### src/rtl/au_pkg.sv
// ---------------------------------------------------------------------------
// au_pkg
//
// Shared types and constants for the AU result stage.
//
//   AU_W        width of the AU result word
//   au_flags_t  condition flags carried with each result {z, n, v, c}
//   au_entry_t  one buffered result: {res, flags, op_sel}
//   AU_ENTRY_W  packed width of au_entry_t (storage width of the FIFO)
//   au_make_entry()  builds an entry from raw AU outputs, deriving z
// ---------------------------------------------------------------------------
package au_pkg;

    localparam int AU_W = 16;

    typedef struct packed {
        logic z;
        logic n;
        logic v;
        logic c;
    } au_flags_t;

    typedef struct packed {
        logic [AU_W-1:0] res;
        au_flags_t       flags;
        logic            op_sel;
    } au_entry_t;

    localparam int AU_ENTRY_W = $bits(au_entry_t);

    // The AU itself does not produce a zero flag; it is derived here, once,
    // when the result is captured, so consumers never see a stale z.
    function automatic au_entry_t au_make_entry(
        input logic [AU_W-1:0] res,
        input logic            n,
        input logic            v,
        input logic            c,
        input logic            op_sel
    );
        au_entry_t e;
        e.res     = res;
        e.flags.z = (res == '0);
        e.flags.n = n;
        e.flags.v = v;
        e.flags.c = c;
        e.op_sel  = op_sel;
        return e;
    endfunction

endpackage : au_pkg

### src/rtl/au_entry_fifo.sv
// ---------------------------------------------------------------------------
// au_entry_fifo
//
// Small synchronous FIFO with valid/ready handshaking on both sides.
// in_ready and out_valid are decoded from the registered occupancy only, so
// there is no combinational path from out_ready to in_ready and none from
// in_* to out_*.
//
// Parameters
//   DEPTH  number of entries; power of two, 2..8
//   WIDTH  entry width in bits
//
// Ports
//   clk, rst_n   clock, asynchronous active-low reset
//   in_valid     producer presents in_data
//   in_ready     FIFO not full
//   in_data      entry to write
//   out_valid    FIFO not empty; out_data is the head entry
//   out_ready    consumer takes the head entry
//   out_data     head entry
//   count        occupancy, 0..DEPTH
// ---------------------------------------------------------------------------
module au_entry_fifo
    import au_pkg::*;
#(
    parameter int DEPTH = 2,
    parameter int WIDTH = AU_ENTRY_W
) (
    input  logic                     clk,
    input  logic                     rst_n,
    input  logic                     in_valid,
    output logic                     in_ready,
    input  logic [WIDTH-1:0]         in_data,
    output logic                     out_valid,
    input  logic                     out_ready,
    output logic [WIDTH-1:0]         out_data,
    output logic [$clog2(DEPTH):0]   count
);

    localparam int PTR_W = $clog2(DEPTH);
    localparam int OCC_W = PTR_W + 1;
    localparam logic [OCC_W-1:0] FULL_CNT = OCC_W'(DEPTH);

    logic [WIDTH-1:0] mem [DEPTH];
    logic [PTR_W-1:0] wr_ptr;
    logic [PTR_W-1:0] rd_ptr;
    logic             push;
    logic             pop;

    // A full FIFO refuses a push even if the head is popped in the same
    // cycle; this keeps in_ready independent of out_ready.
    assign in_ready  = (count != FULL_CNT);
    assign out_valid = (count != '0);
    assign push      = in_valid && in_ready;
    assign pop       = out_valid && out_ready;
    assign out_data  = mem[rd_ptr];

    // NOTE: the storage array is reset like any other flop so the outputs
    // read as zero after reset instead of X; at this depth the cost is
    // negligible and it makes the reset state fully defined.
    always_ff @(posedge clk or negedge rst_n) begin
        if (!rst_n) begin
            for (int i = 0; i < DEPTH; i++) begin
                mem[i] <= '0;
            end
        end else if (push) begin
            mem[wr_ptr] <= in_data;
        end
    end

    // NOTE: all sequential state is assigned with non-blocking (<=) so every
    // flop samples the pre-edge values regardless of statement order.
    // DEPTH is a power of two, so the pointers wrap by natural overflow.
    always_ff @(posedge clk or negedge rst_n) begin
        if (!rst_n) begin
            wr_ptr <= '0;
            rd_ptr <= '0;
        end else begin
            if (push) wr_ptr <= wr_ptr + 1'b1;
            if (pop)  rd_ptr <= rd_ptr + 1'b1;
        end
    end

    always_ff @(posedge clk or negedge rst_n) begin
        if (!rst_n) begin
            count <= '0;
        end else begin
            case ({push, pop})
                2'b10:   count <= count + 1'b1;
                2'b01:   count <= count - 1'b1;
                default: count <= count;
            endcase
        end
    end

endmodule : au_entry_fifo

### src/rtl/au_result_stage.sv
// ---------------------------------------------------------------------------
// au_result_stage
//
// Registered output stage behind the 16-bit add/sub AU. Each accepted AU
// result is captured together with its flags (z derived at capture) and
// op_sel into a small FIFO so writeback or the flag consumer can stall.
// A saturating counter records how many accepted results had overflow.
//
// Optional feature (compile-time macro AU_STICKY_FLAGS_EN):
//   adds sticky_v / sticky_c / sticky_z, OR-accumulated over accepted pushes
//   and cleared by clr. Without the macro these ports do not exist.
//
// Parameters
//   W      result width; must equal au_pkg::AU_W
//   DEPTH  FIFO entries; power of two, 2..8
//   CNT_W  width of the overflow-event counter
//
// Ports
//   clk, rst_n           clock, asynchronous active-low reset
//   in_valid / in_ready  upstream handshake
//   in_res, in_v, in_c, in_n, in_op_sel   AU result and flags
//   out_valid / out_ready                 downstream handshake
//   out_res, out_z, out_n, out_v, out_c, out_op_sel   head entry
//   count                FIFO occupancy
//   ovf_cnt              accepted entries with v=1, saturating
//   clr                  synchronous clear of ovf_cnt (and sticky flags)
// ---------------------------------------------------------------------------
module au_result_stage
    import au_pkg::*;
#(
    parameter int W     = 16,
    parameter int DEPTH = 2,
    parameter int CNT_W = 8
) (
    input  logic                   clk,
    input  logic                   rst_n,
    input  logic                   in_valid,
    output logic                   in_ready,
    input  logic [W-1:0]           in_res,
    input  logic                   in_v,
    input  logic                   in_c,
    input  logic                   in_n,
    input  logic                   in_op_sel,
    output logic                   out_valid,
    input  logic                   out_ready,
    output logic [W-1:0]           out_res,
    output logic                   out_z,
    output logic                   out_n,
    output logic                   out_v,
    output logic                   out_c,
    output logic                   out_op_sel,
    output logic [$clog2(DEPTH):0] count,
    output logic [CNT_W-1:0]       ovf_cnt,
    input  logic                   clr
`ifdef AU_STICKY_FLAGS_EN
    ,
    output logic                   sticky_v,
    output logic                   sticky_c,
    output logic                   sticky_z
`endif
);

    localparam logic [CNT_W-1:0] OVF_MAX = '1;

    au_entry_t        in_entry;
    au_entry_t        head;
    logic             push;
    logic [CNT_W-1:0] ovf_base;
    logic [CNT_W-1:0] ovf_next;

    assign in_entry = au_make_entry(in_res, in_n, in_v, in_c, in_op_sel);
    assign push     = in_valid && in_ready;

    au_entry_fifo #(
        .DEPTH (DEPTH),
        .WIDTH (AU_ENTRY_W)
    ) u_fifo (
        .clk       (clk),
        .rst_n     (rst_n),
        .in_valid  (in_valid),
        .in_ready  (in_ready),
        .in_data   (in_entry),
        .out_valid (out_valid),
        .out_ready (out_ready),
        .out_data  (head),
        .count     (count)
    );

    assign out_res    = head.res;
    assign out_z      = head.flags.z;
    assign out_n      = head.flags.n;
    assign out_v      = head.flags.v;
    assign out_c      = head.flags.c;
    assign out_op_sel = head.op_sel;

    // clr wins over the old count but not over a coincident overflow push:
    // the cleared value is the base, and that push still counts on top of it.
    // NOTE: combinational blocks assign every output a default first so no
    // path leaves a variable unassigned and no latch is inferred.
    always_comb begin
        ovf_base = clr ? '0 : ovf_cnt;
        ovf_next = ovf_base;
        if (push && in_v && (ovf_base != OVF_MAX)) begin
            ovf_next = ovf_base + 1'b1;
        end
    end

    always_ff @(posedge clk or negedge rst_n) begin
        if (!rst_n) begin
            ovf_cnt <= '0;
        end else begin
            ovf_cnt <= ovf_next;
        end
    end

`ifdef AU_STICKY_FLAGS_EN
    // On clr the history is dropped; a push in the same cycle seeds the
    // flags with that entry's values.
    always_ff @(posedge clk or negedge rst_n) begin
        if (!rst_n) begin
            sticky_v <= 1'b0;
            sticky_c <= 1'b0;
            sticky_z <= 1'b0;
        end else if (clr) begin
            sticky_v <= push && in_entry.flags.v;
            sticky_c <= push && in_entry.flags.c;
            sticky_z <= push && in_entry.flags.z;
        end else if (push) begin
            sticky_v <= sticky_v | in_entry.flags.v;
            sticky_c <= sticky_c | in_entry.flags.c;
            sticky_z <= sticky_z | in_entry.flags.z;
        end
    end
`endif

endmodule : au_result_stage

### config.mk
export PLATFORM = ihp-sg13g2
export DESIGN_NAME = au_result_stage
export DESIGN_NICKNAME = d
export VERILOG_FILES = /design/src/rtl/au_pkg.sv /design/src/rtl/au_entry_fifo.sv /design/src/rtl/au_result_stage.sv
export SDC_FILE = /design/constraint.sdc
export NUM_CORES = 1
export LEC_CHECK = 0
export BUFFER_PORTS_ARGS = -buffer_cell sg13g2_buf_1
export CAP_MARGIN = 0
export CELL_PAD_IN_SITES_DETAIL_PLACEMENT = 0
export CELL_PAD_IN_SITES_GLOBAL_PLACEMENT = 2
export CORE_ASPECT_RATIO = 0.6
export CORE_MARGIN = 30
export CORE_UTILIZATION = 28
export CTS_CLUSTER_SIZE = 4
export DETAILED_ROUTE_END_ITERATION = 16
export HOLD_SLACK_MARGIN = 0.03
export PLACE_DENSITY_LB_ADDON = 0.1
export SYNTH_ARGS = -nofsm -noshare
export SYNTH_HDL_FRONTEND = slang
export SYNTH_SLANG_ARGS = --single-unit
export TNS_END_PERCENT = 20
### constraint.sdc
create_clock -name clk -period 1.1 [get_ports clk]
set_input_delay 0.22 -clock clk [delete_from_list [all_inputs] [get_ports clk]]
set_output_delay 0.22 -clock clk [all_outputs]
set_load 0.005 [all_outputs]
Word-level counts from Yosys, hierarchy flattened
Index checks and enable logic that the tools add are counted.
{ "word_totals": {"ff_bits": 54, "input_bits": 25, "out_inout_bits": 33, "elab_cells": 37} }
{ "classes": {"n_addsub": 5, "order_cmp": 3, "n_eq_ne": 4, "mux": 9, "n_bitwise": 2, "reduce_logical": 8} }
{ "ops": {"columns": ["operator", "count"], "rows": [
  ["two-way mux 21 bit", 4],
  ["bitwise mux 42 bit", 1],
  ["demux 21 bit (select 1 bit)", 1],
  ["zero test 16 bit", 1],
  ["two-way mux 8 bit", 2],
  ["adder 8 x 1 -> 8 bit (second input constant)", 1],
  ["!= test 8 bit (second input constant)", 1],
  ["logical AND 1 bit", 5],
  [">= comparator 2 bit (second input constant)", 2],
  ["NOT 1 -> 2 bit", 2],
  ["one-hot mux 2 bit (2 select lines)", 1],
  ["nonzero test 2 bit", 2],
  ["adder 1 bit (second input constant)", 2],
  ["adder 2 x 1 -> 2 bit (second input constant)", 1],
  ["== test 2 x 1 -> 1 bit (second input constant)", 1],
  ["== test 2 bit (second input constant)", 1],
  ["less-than comparator 2 x 1 -> 1 bit (second input constant)", 1],
  ["!= test 2 bit (second input constant)", 1],
  ["subtractor 2 x 1 -> 2 bit (second input constant)", 1]
]} }

Logic depth before layout (Yosys ltp)
Gate-level depths: netlist of the first run.
{ "logic_depth": {"depth_word": 6, "depth_mapped": 7, "ltp_nobuf": 5} }

Modules after synthesis
A second synthesis of the first run with hierarchy kept.
{ "unflattened": {"hier_cells": 188, "hier_area_um2": 4588.6} }
{ "modules_own_cells": {"columns": ["module", "n_inst", "cells_each", "area_per_inst_um2"], "rows": [
  ["au_entry_fifo", 1, 136, 3743.1],
  ["au_result_stage", 1, 52, 845.5]
]} }

Least setup slack after synthesis of the first run
No wires, ideal clock.
{ "synth_timing": {"path_kind": "register to register", "startpoint": "reg u_fifo.count[1]", "endpoint": "reg u_fifo.mem[10] (netlist bit)", "setup_time_ns": 0.122, "arrival_time_ns": 0.862, "required_time_ns": 0.978, "setup_slack_ns": 0.116, "path_stages_with_launch": 7, "path_buffers": 2, "period_less_slack_ns": 0.984, "path_cell_list": "dfrbpq_1 nor2b_2 inv_1 nand3_1 buf_2 buf_4 mux2_1"} }
{ "synth_between": {"elab_chain_cells": 2} }
{ "synth_lines": {"columns": ["element", "line", "text"], "rows": [
  ["start, declared", "au_entry_fifo.sv:37", "output logic [$clog2(DEPTH):0] count"],
  ["start signal, assigned", "au_entry_fifo.sv:89", "2'b10: count <= count + 1'b1;"],
  ["start signal, assigned", "au_entry_fifo.sv:90", "2'b01: count <= count - 1'b1;"],
  ["start signal, assigned", "au_entry_fifo.sv:91", "default: count <= count;"],
  ["!= test 2 bit", "au_entry_fifo.sv:52", "assign in_ready = (count != FULL_CNT);"],
  ["named net in_ready", "au_result_stage.sv:38", "output logic in_ready,"],
  ["logical AND 1 bit", "au_entry_fifo.sv:54", "assign push = in_valid && in_ready;"],
  ["end signal, assigned by index", "au_entry_fifo.sv:67", "mem[wr_ptr] <= in_data;"],
  ["end, declared", "au_entry_fifo.sv:44", "logic [WIDTH-1:0] mem [DEPTH];"]
]} }
The timed path passes the listed nets, and every way through them passes these cells.
A chain may end at the register's enable or synchronous reset.

Worst setup path after layout of the first run
{ "layout_timing": {"startpoint": "reg u_fifo.rd_ptr", "endpoint": "out out_res[0]"} }
{ "layout_between": {"elab_chain_cells": 4} }
{ "layout_lines": {"columns": ["element", "line", "text"], "rows": [
  ["start, declared", "au_entry_fifo.sv:46", "logic [PTR_W-1:0] rd_ptr;"],
  ["start signal, assigned", "au_entry_fifo.sv:80", "if (pop) rd_ptr <= rd_ptr + 1'b1;"],
  ["NOT 1 -> 2 bit (not written as such)", "au_entry_fifo.sv:56", "assign out_data = mem[rd_ptr];"],
  ["two-way mux 21 bit (not written as such) (3 in a row)", "au_entry_fifo.sv:56", null],
  ["end, declared", "au_result_stage.sv:46", "output logic [W-1:0] out_res,"]
]} }
Every way passes these cells. The select of a mux whose other input is x is not followed.

==> results.py, run 1 <==
metrics = {
    "sta": {
        "clock_skew_ns": 0.00524,
        "slew_headroom_pct": 90.5,
        "setup_viol": 0,
        "post-route-period-util_pct": 93.9,
        "hold_viol": 0,
        "fin_ws_ns": 0.0667,
        "tightest_slew_ns": 0.237,
        "rsz0062_at_grt": "false",
        "drv_fanout": 0,
        "fin_crit_ns": 1.03,
        "drv_slew": 0,
        "holdWs_ns": 0.249,
        "fmax_mhz": 968,
    },
    "final_layout": {
        "fin_cells": 289,
        "layout_commonest_cell": "buf_1",
        "drive_above_1_share_pct": 10.7,
        "nFillCells": 986,
        "diodes": 0,
        "nets": 314,
        "mostFrequentLayoutCells": "buf_1, mux2_1, dfrbpq_1",
        "syn2layout_area_growth_pct": 21.3,
    },
    "yosys": {
        "synth_area_sq_um": 4510,
        "seq_area_frac_synth_pct": 58.7,
        "ys_warn_count": 1,
        "synth_nets": 214,
        "syn_avg_cell_area_sq_um": 23.8,
        "ys_ff_latch": 54,
        "synthTopCellsByArea": "dfrbpq_1, mux2_1, a21oi_1, nor3_1, o21ai_1",
        "synthCells": 189,
        "synth.distinct_cells": 27,
        "netlist.area_leader.share_pct": 58.7,
        "yosysTopAreaCell": "dfrbpq_1",
    },
    "routing": {
        "viasPerCell": 5.94,
        "antenna_left": 0,
        "route.vias.total": 1717,
        "drt_iter0_drc": 43,
        "drc": 0,
        "wl_per_cell_um": 32.9,
        "drtPass1Iterations": 4,
        "wl_mm": 9.50,
    },
    "clock_tree": {
        "htree_levels": 3,
        "clk_path_buf_depth": 2,
        "numCtsBuffers": 9,
        "cts-root-buf": "buf_8",
        "numClockSinks": 54,
        "cts.clk_slew.worst_paths_ns": 0.03,
        "cts_tree": "done",
        "worstSkewPairLatency_ns": 0.18,
    },
    "floorplanning": {
        "taps": 0,
        "coreArea_sq_um": 15400,
        "rows": 25,
        "dieArea_sq_um": 35400,
        "ios": 58,
        "die_width_um": 224,
        "start_util_pct": 29.2,
        "die_h_um": 158,
    },
    "power": {
        "max-vdd-ir-drop_uv": 24200,
        "power_density_nw_per_um2": 1300,
        "p_leak_nw": 653,
    },
    "setup_path": {
        "cp-end-kind": "output port",
        "required_ns": 0.88,
        "path_max_fanout": 8,
        "path_class": "flip-flop to output port",
        "start_kind": "flip-flop",
        "crit_arrival_ns": 0.81,
    },
    "placement": {
        "gp_routability_congestion": 0.507,
        "preCtsSetupSlack_ns": 0.0112,
        "port_buffers": 57,
        "placed_cells": 276,
        "dp_hpwl_mm": 7.69,
    },
    "global_routing": {
        "grtUsageTotal_pct": 3.70,
        "antenna_found_initial": 0,
        "grt_pass1_vias": 2047,
        "grt_overflow_total": 0,
        "grt_pass1_wl_mm": 14.4,
        "grt_max_degree": 9,
    },
    "status": {
        "run_status": "finished clean",
    },
    "run": {
        "drv_cap": 0,
    },
    "worst_hold_path": {
        "hold_class": "input port to flip-flop",
    },
}
==> sequential cells by signal, summed over array words and instances, names as in the netlist <==
register / cells
u_fifo.wr_ptr: 1
ovf_cnt: 8
u_fifo.mem: 42
u_fifo.rd_ptr: 1
u_fifo.count: 2
==> area by class of cell <==
type	count	area, sq um	share of cell area (%)
flip-flops and latches	54	2650	48.4
repair buffers	96	835	15.3
multi-input cells	121	1720	31.5
clock inverters	2	10.9	0.199
inverters	7	38.1	0.697
clock buffers	9	212	3.88
==> what timing repair did <==
item,CTS,global route
setup endpoints to repair,9,27
hold buffers,0,0
gates resized for setup,2,2
setup buffers,0,2
pin swaps,0,1
==> final timing paths <==
path / slack [ns] / to / from / depth (start not counted)
setup / recovery: 0.07 / out_res[0] / u_fifo.rd_ptr$_DFFE_PN0P_ / 4
hold / removal: 0.25 / u_fifo.mem[22]$_DFFE_PN0P_ / in_c / 2
setup reg to reg: 0.11 / u_fifo.mem[35]$_DFFE_PN0P_ / u_fifo.count[1]$_DFFE_PN0P_ / 6
hold reg to reg: 0.29 / u_fifo.mem[4]$_DFFE_PN0P_ / u_fifo.mem[4]$_DFFE_PN0P_ / 2
max in group asynchronous: 0.43 / u_fifo.mem[16]$_DFFE_PN0P_ / rst_n / 2
min in group asynchronous: 0.39 / u_fifo.mem[22]$_DFFE_PN0P_ / rst_n / 1
==> worst max-delay path: stages, from the launching register on <==
cell,delay (ns)
dfrbpq_2,0.20
buf_8,0.10
buf_8,0.08
mux2_1,0.16
buf_1,0.09
==> synthesized netlist by cell type <==
| master | instances |
|---|---|
| and3_1 | 1 |
| nor3_1 | 7 |
| dfrbpq_1 | 54 |
| xnor2_1 | 2 |
| buf_1 | 2 |
| buf_4 | 2 |
| a221oi_1 | 1 |
| nand2_2 | 1 |
| nor4_1 | 4 |
| or2_1 | 2 |
| nor4_2 | 1 |
| and4_1 | 3 |
| nor2_1 | 2 |
| mux2_1 | 63 |
| nor2b_1 | 2 |
| o21ai_1 | 7 |
| nand4_1 | 1 |
| a21oi_1 | 9 |
| nor2_2 | 1 |
| buf_2 | 1 |
| inv_1 | 7 |
| nor2b_2 | 1 |
| nand2_1 | 6 |
| nand3b_1 | 1 |
| and2_1 | 2 |
| buf_8 | 2 |
| nand3_1 | 4 |
==> through the flow <==
stage / power [W] / TNS (ns) / utilization, % / area [sq um]
floorplan: 0.00524 / 0 / - / 4510
global placement: 0.00607 / -0.0286 / 33.7 / 5200
detailed placement: 0.00606 / 0 / 33.7 / 5200
CTS: 0.00720 / 0 / 35.2 / 5430
global route: 0.00748 / 0 / 35.4 / 5470
finish: 0.00710 / 0 / 35.4 / 5470
==> per-layer routing <==
| layer | GRT usage (%) | vias up | routed length, um |
|---|---|---|---|
| Metal4 | 0 | 0 | 41 |
| Metal1 | - | 930 | - |
| Metal3 | 7.11 | 6 | 5100 |
| Metal5 | 0 | - | 0 |
| Metal2 | 7.71 | 781 | 4360 |
==> logic make-up (layout without fill, tap and decap cells) <==
family,after synthesis,after routing,share of synthesized area (%)
flip-flops,54,54,58.7
AND/OR/NAND/NOR,39,39,8.70
buffers and inverters,14,114,3.06
multiplexers,63,63,25.4
AO/OA/AOI/OAI,17,17,3.54
XOR/XNOR,2,2,0.644
==> report_power, final <==
part / total, W / switching [W] / internal (W)
logic: 0.00199 / 0.000718 / 0.00127
registers: 0.00400 / 0.000260 / 0.00374
clock network: 0.00111 / 0.000499 / 0.000609
total: 0.00710 / 0.00148 / 0.00562
(Power assumes the default switching activity.)
==> run 2, diff against run 1 <==
- CORE_UTILIZATION: 28 -> 35
==> run 2 against run 1 <==
Total power shrank 1.2%. Sequential cell count is the same. Die area shrank 14%. Register-to-register slack lost 0.02 ns. Clock power is essentially flat. Combinational power shrank 3%. Global-route usage grew 0.38 points. Via count shrank 0.29%. Highest routed layer is now Metal3.
==> results.py, run 2 (synthesis results as in run 1) <==
metrics = {
    "final_layout": {
        "nets": 316,
        "diodes": 0,
        "register_area_sq_um": 2650,
        "largest_register_ffs": 42,
        "reg_top3": "u_fifo.mem x42, ovf_cnt x8, u_fifo.count x2",
        "mostFrequentLayoutCells": "buf_1, mux2_1, dfrbpq_1",
        "drive_above_1_share_pct": 11.3,
        "final_area_sq_um": 5510,
        "syn2layout_area_growth_pct": 22.3,
        "post-route-util_pct": 43.4,
        "top_register": "u_fifo.mem",
        "multiInputGateArea_sq_um": 1720,
        "nFillCells": 749,
        "layout_commonest_cell": "buf_1",
        "fin_cells": 291,
    },
    "global_routing": {
        "grt_max_degree": 9,
        "grtUsageTotal_pct": 4.07,
        "grt_pass1_vias": 1995,
        "grt_pass1_wl_mm": 13.7,
        "grt_overflow_total": 0,
        "antenna_found_initial": 0,
    },
    "run": {
        "drv_cap": 0,
    },
    "placement": {
        "dp_hpwl_mm": 7.34,
        "placed_cells": 278,
        "gp_routability_congestion": 0.505,
        "postPlaceCellArea_sq_um": 5250,
        "port_buffers": 57,
    },
    "routing": {
        "drt_iter0_drc": 38,
        "wl_per_cell_um": 31.6,
        "drc": 0,
        "viasPerCell": 5.88,
        "antenna_left": 0,
        "wl_mm": 9.19,
        "drtPass1Iterations": 4,
        "route.vias.total": 1712,
    },
    "floorplanning": {
        "taps": 0,
        "rows": 23,
        "coreArea_sq_um": 12700,
        "start_util_pct": 35.5,
        "die_width_um": 207,
        "ios": 58,
        "dieArea_sq_um": 30500,
        "die_h_um": 148,
    },
    "setup_path": {
        "cp-end-kind": "output port",
        "path_class": "flip-flop to output port",
        "slowest_stage": "mux2_1",
        "cpPeakStageDelay_ns": 0.21,
        "crit_arrival_ns": 0.83,
        "crit_chain": "buf_2, mux2_1, buf_1",
        "required_ns": 0.88,
        "start_kind": "flip-flop",
        "path_max_fanout": 8,
    },
    "clock_tree": {
        "ctsHoldBuffers": 0,
        "cts.clk_slew.worst_paths_ns": 0.03,
        "htree_levels": 3,
        "cts_tree": "done",
        "cts-root-buf": "buf_8",
        "clk_path_buf_depth": 2,
        "numClockSinks": 54,
        "numCtsBuffers": 9,
        "worstSkewPairLatency_ns": 0.17,
    },
    "sta": {
        "fin_crit_ns": 1.05,
        "clock_skew_ns": 0.00240,
        "tightest_slew_ns": 0.250,
        "slew_headroom_pct": 90.0,
        "hold_viol": 0,
        "finalSetupTns_ns": 0,
        "fmax_mhz": 955,
        "rsz0062_at_grt": "true",
        "drv_slew": 0,
        "holdWs_ns": 0.246,
        "post-route-period-util_pct": 95.2,
        "setup_viol": 0,
        "drv_fanout": 0,
    },
    "status": {
        "run_status": "finished clean",
    },
    "power": {
        "p_switching_w": 0.00145,
        "max-vdd-ir-drop_uv": 12400,
        "p_leak_nw": 483,
        "p_int_w": 0.00556,
        "comb_power_share_pct": 27.6,
        "power_frac_seq_pct": 57.1,
        "swShare_pct": 20.7,
        "clkPwrFrac_pct": 15.3,
        "power_density_nw_per_um2": 1270,
    },
    "worst_hold_path": {
        "hold_class": "input port to flip-flop",
    },
}
## run 2: cell count changes in the layout (fill, tap and decap cells not counted), sizes merged
cell  before  now
buf      105  107
## run 2: cell type report
class                           count  share of cell area, %
Clock inverter                      2                  0.198
Timing Repair Buffer               98                   16.0
Clock buffer                        9                   3.85
Sequential cell                    54                   48.0
Multi-Input combinational cell    121                   31.3
Inverter                            7                  0.691
## run 2: power by group through the flow
stage	Clock [W]	Combinational [W]	Sequential (W)
global route	0.00117	0.00212	0.00405
floorplan	0	0.00128	0.00395
finish	0.00108	0.00194	0.00400
detailed placement	0	0.00198	0.00402
CTS	0.00111	0.00198	0.00401
global placement	0	0.00196	0.00404
## run 2: per-stage QoR
stage	total power (W)	setup slack, ns
2_1_floorplan	0.00524	0.116
3_3_place_gp	0.00600	0.0545
3_5_place_dp	0.00600	0.0377
4_1_cts	0.00710	0.0278
5_1_grt	0.00734	-0.00744
6_report	0.00701	0.0533
## run 2: layer usage
| metal | track usage, % | routed length [um] | vias to the layer above |
|---|---|---|---|
| Metal1 | - | - | 931 |
| Metal2 | 8.54 | 4420 | 781 |
| Metal3 | 7.79 | 4770 | 0 |
| Metal4 | 0 | 0 | 0 |
| Metal5 | 0 | 0 | - |
## run 2: critical path, delay by kind of cell (launching register included)
family | cells | cell delay (ns)
buffers and inverters | 2 | 0.25
muxes | 1 | 0.21
DFF | 1 | 0.19
## run 2: worst paths after layout
path / start / endpoint / slack, ns / cells after the start
worst max register to register: u_fifo.count[1]$_DFFE_PN0P_ / ovf_cnt[3]$_DFF_PN0_ / 0.09 / 7
min in group asynchronous: rst_n / u_fifo.mem[22]$_DFFE_PN0P_ / 0.37 / 1
max in group asynchronous: rst_n / u_fifo.mem[12]$_DFFE_PN0P_ / 0.41 / 2
worst min-delay path: in_c / u_fifo.mem[1]$_DFFE_PN0P_ / 0.25 / 2
worst max-delay path: u_fifo.rd_ptr$_DFFE_PN0P_ / out_res[15] / 0.05 / 3
worst min register to register: u_fifo.mem[4]$_DFFE_PN0P_ / u_fifo.mem[4]$_DFFE_PN0P_ / 0.28 / 2
## run 2: repair_timing
item | 4_1_cts | 5_1_grt
pin swaps | 0 | 1
setup buffers | 0 | 2
setup endpoints to repair | 5 | 19
gates resized for setup | 1 | 1
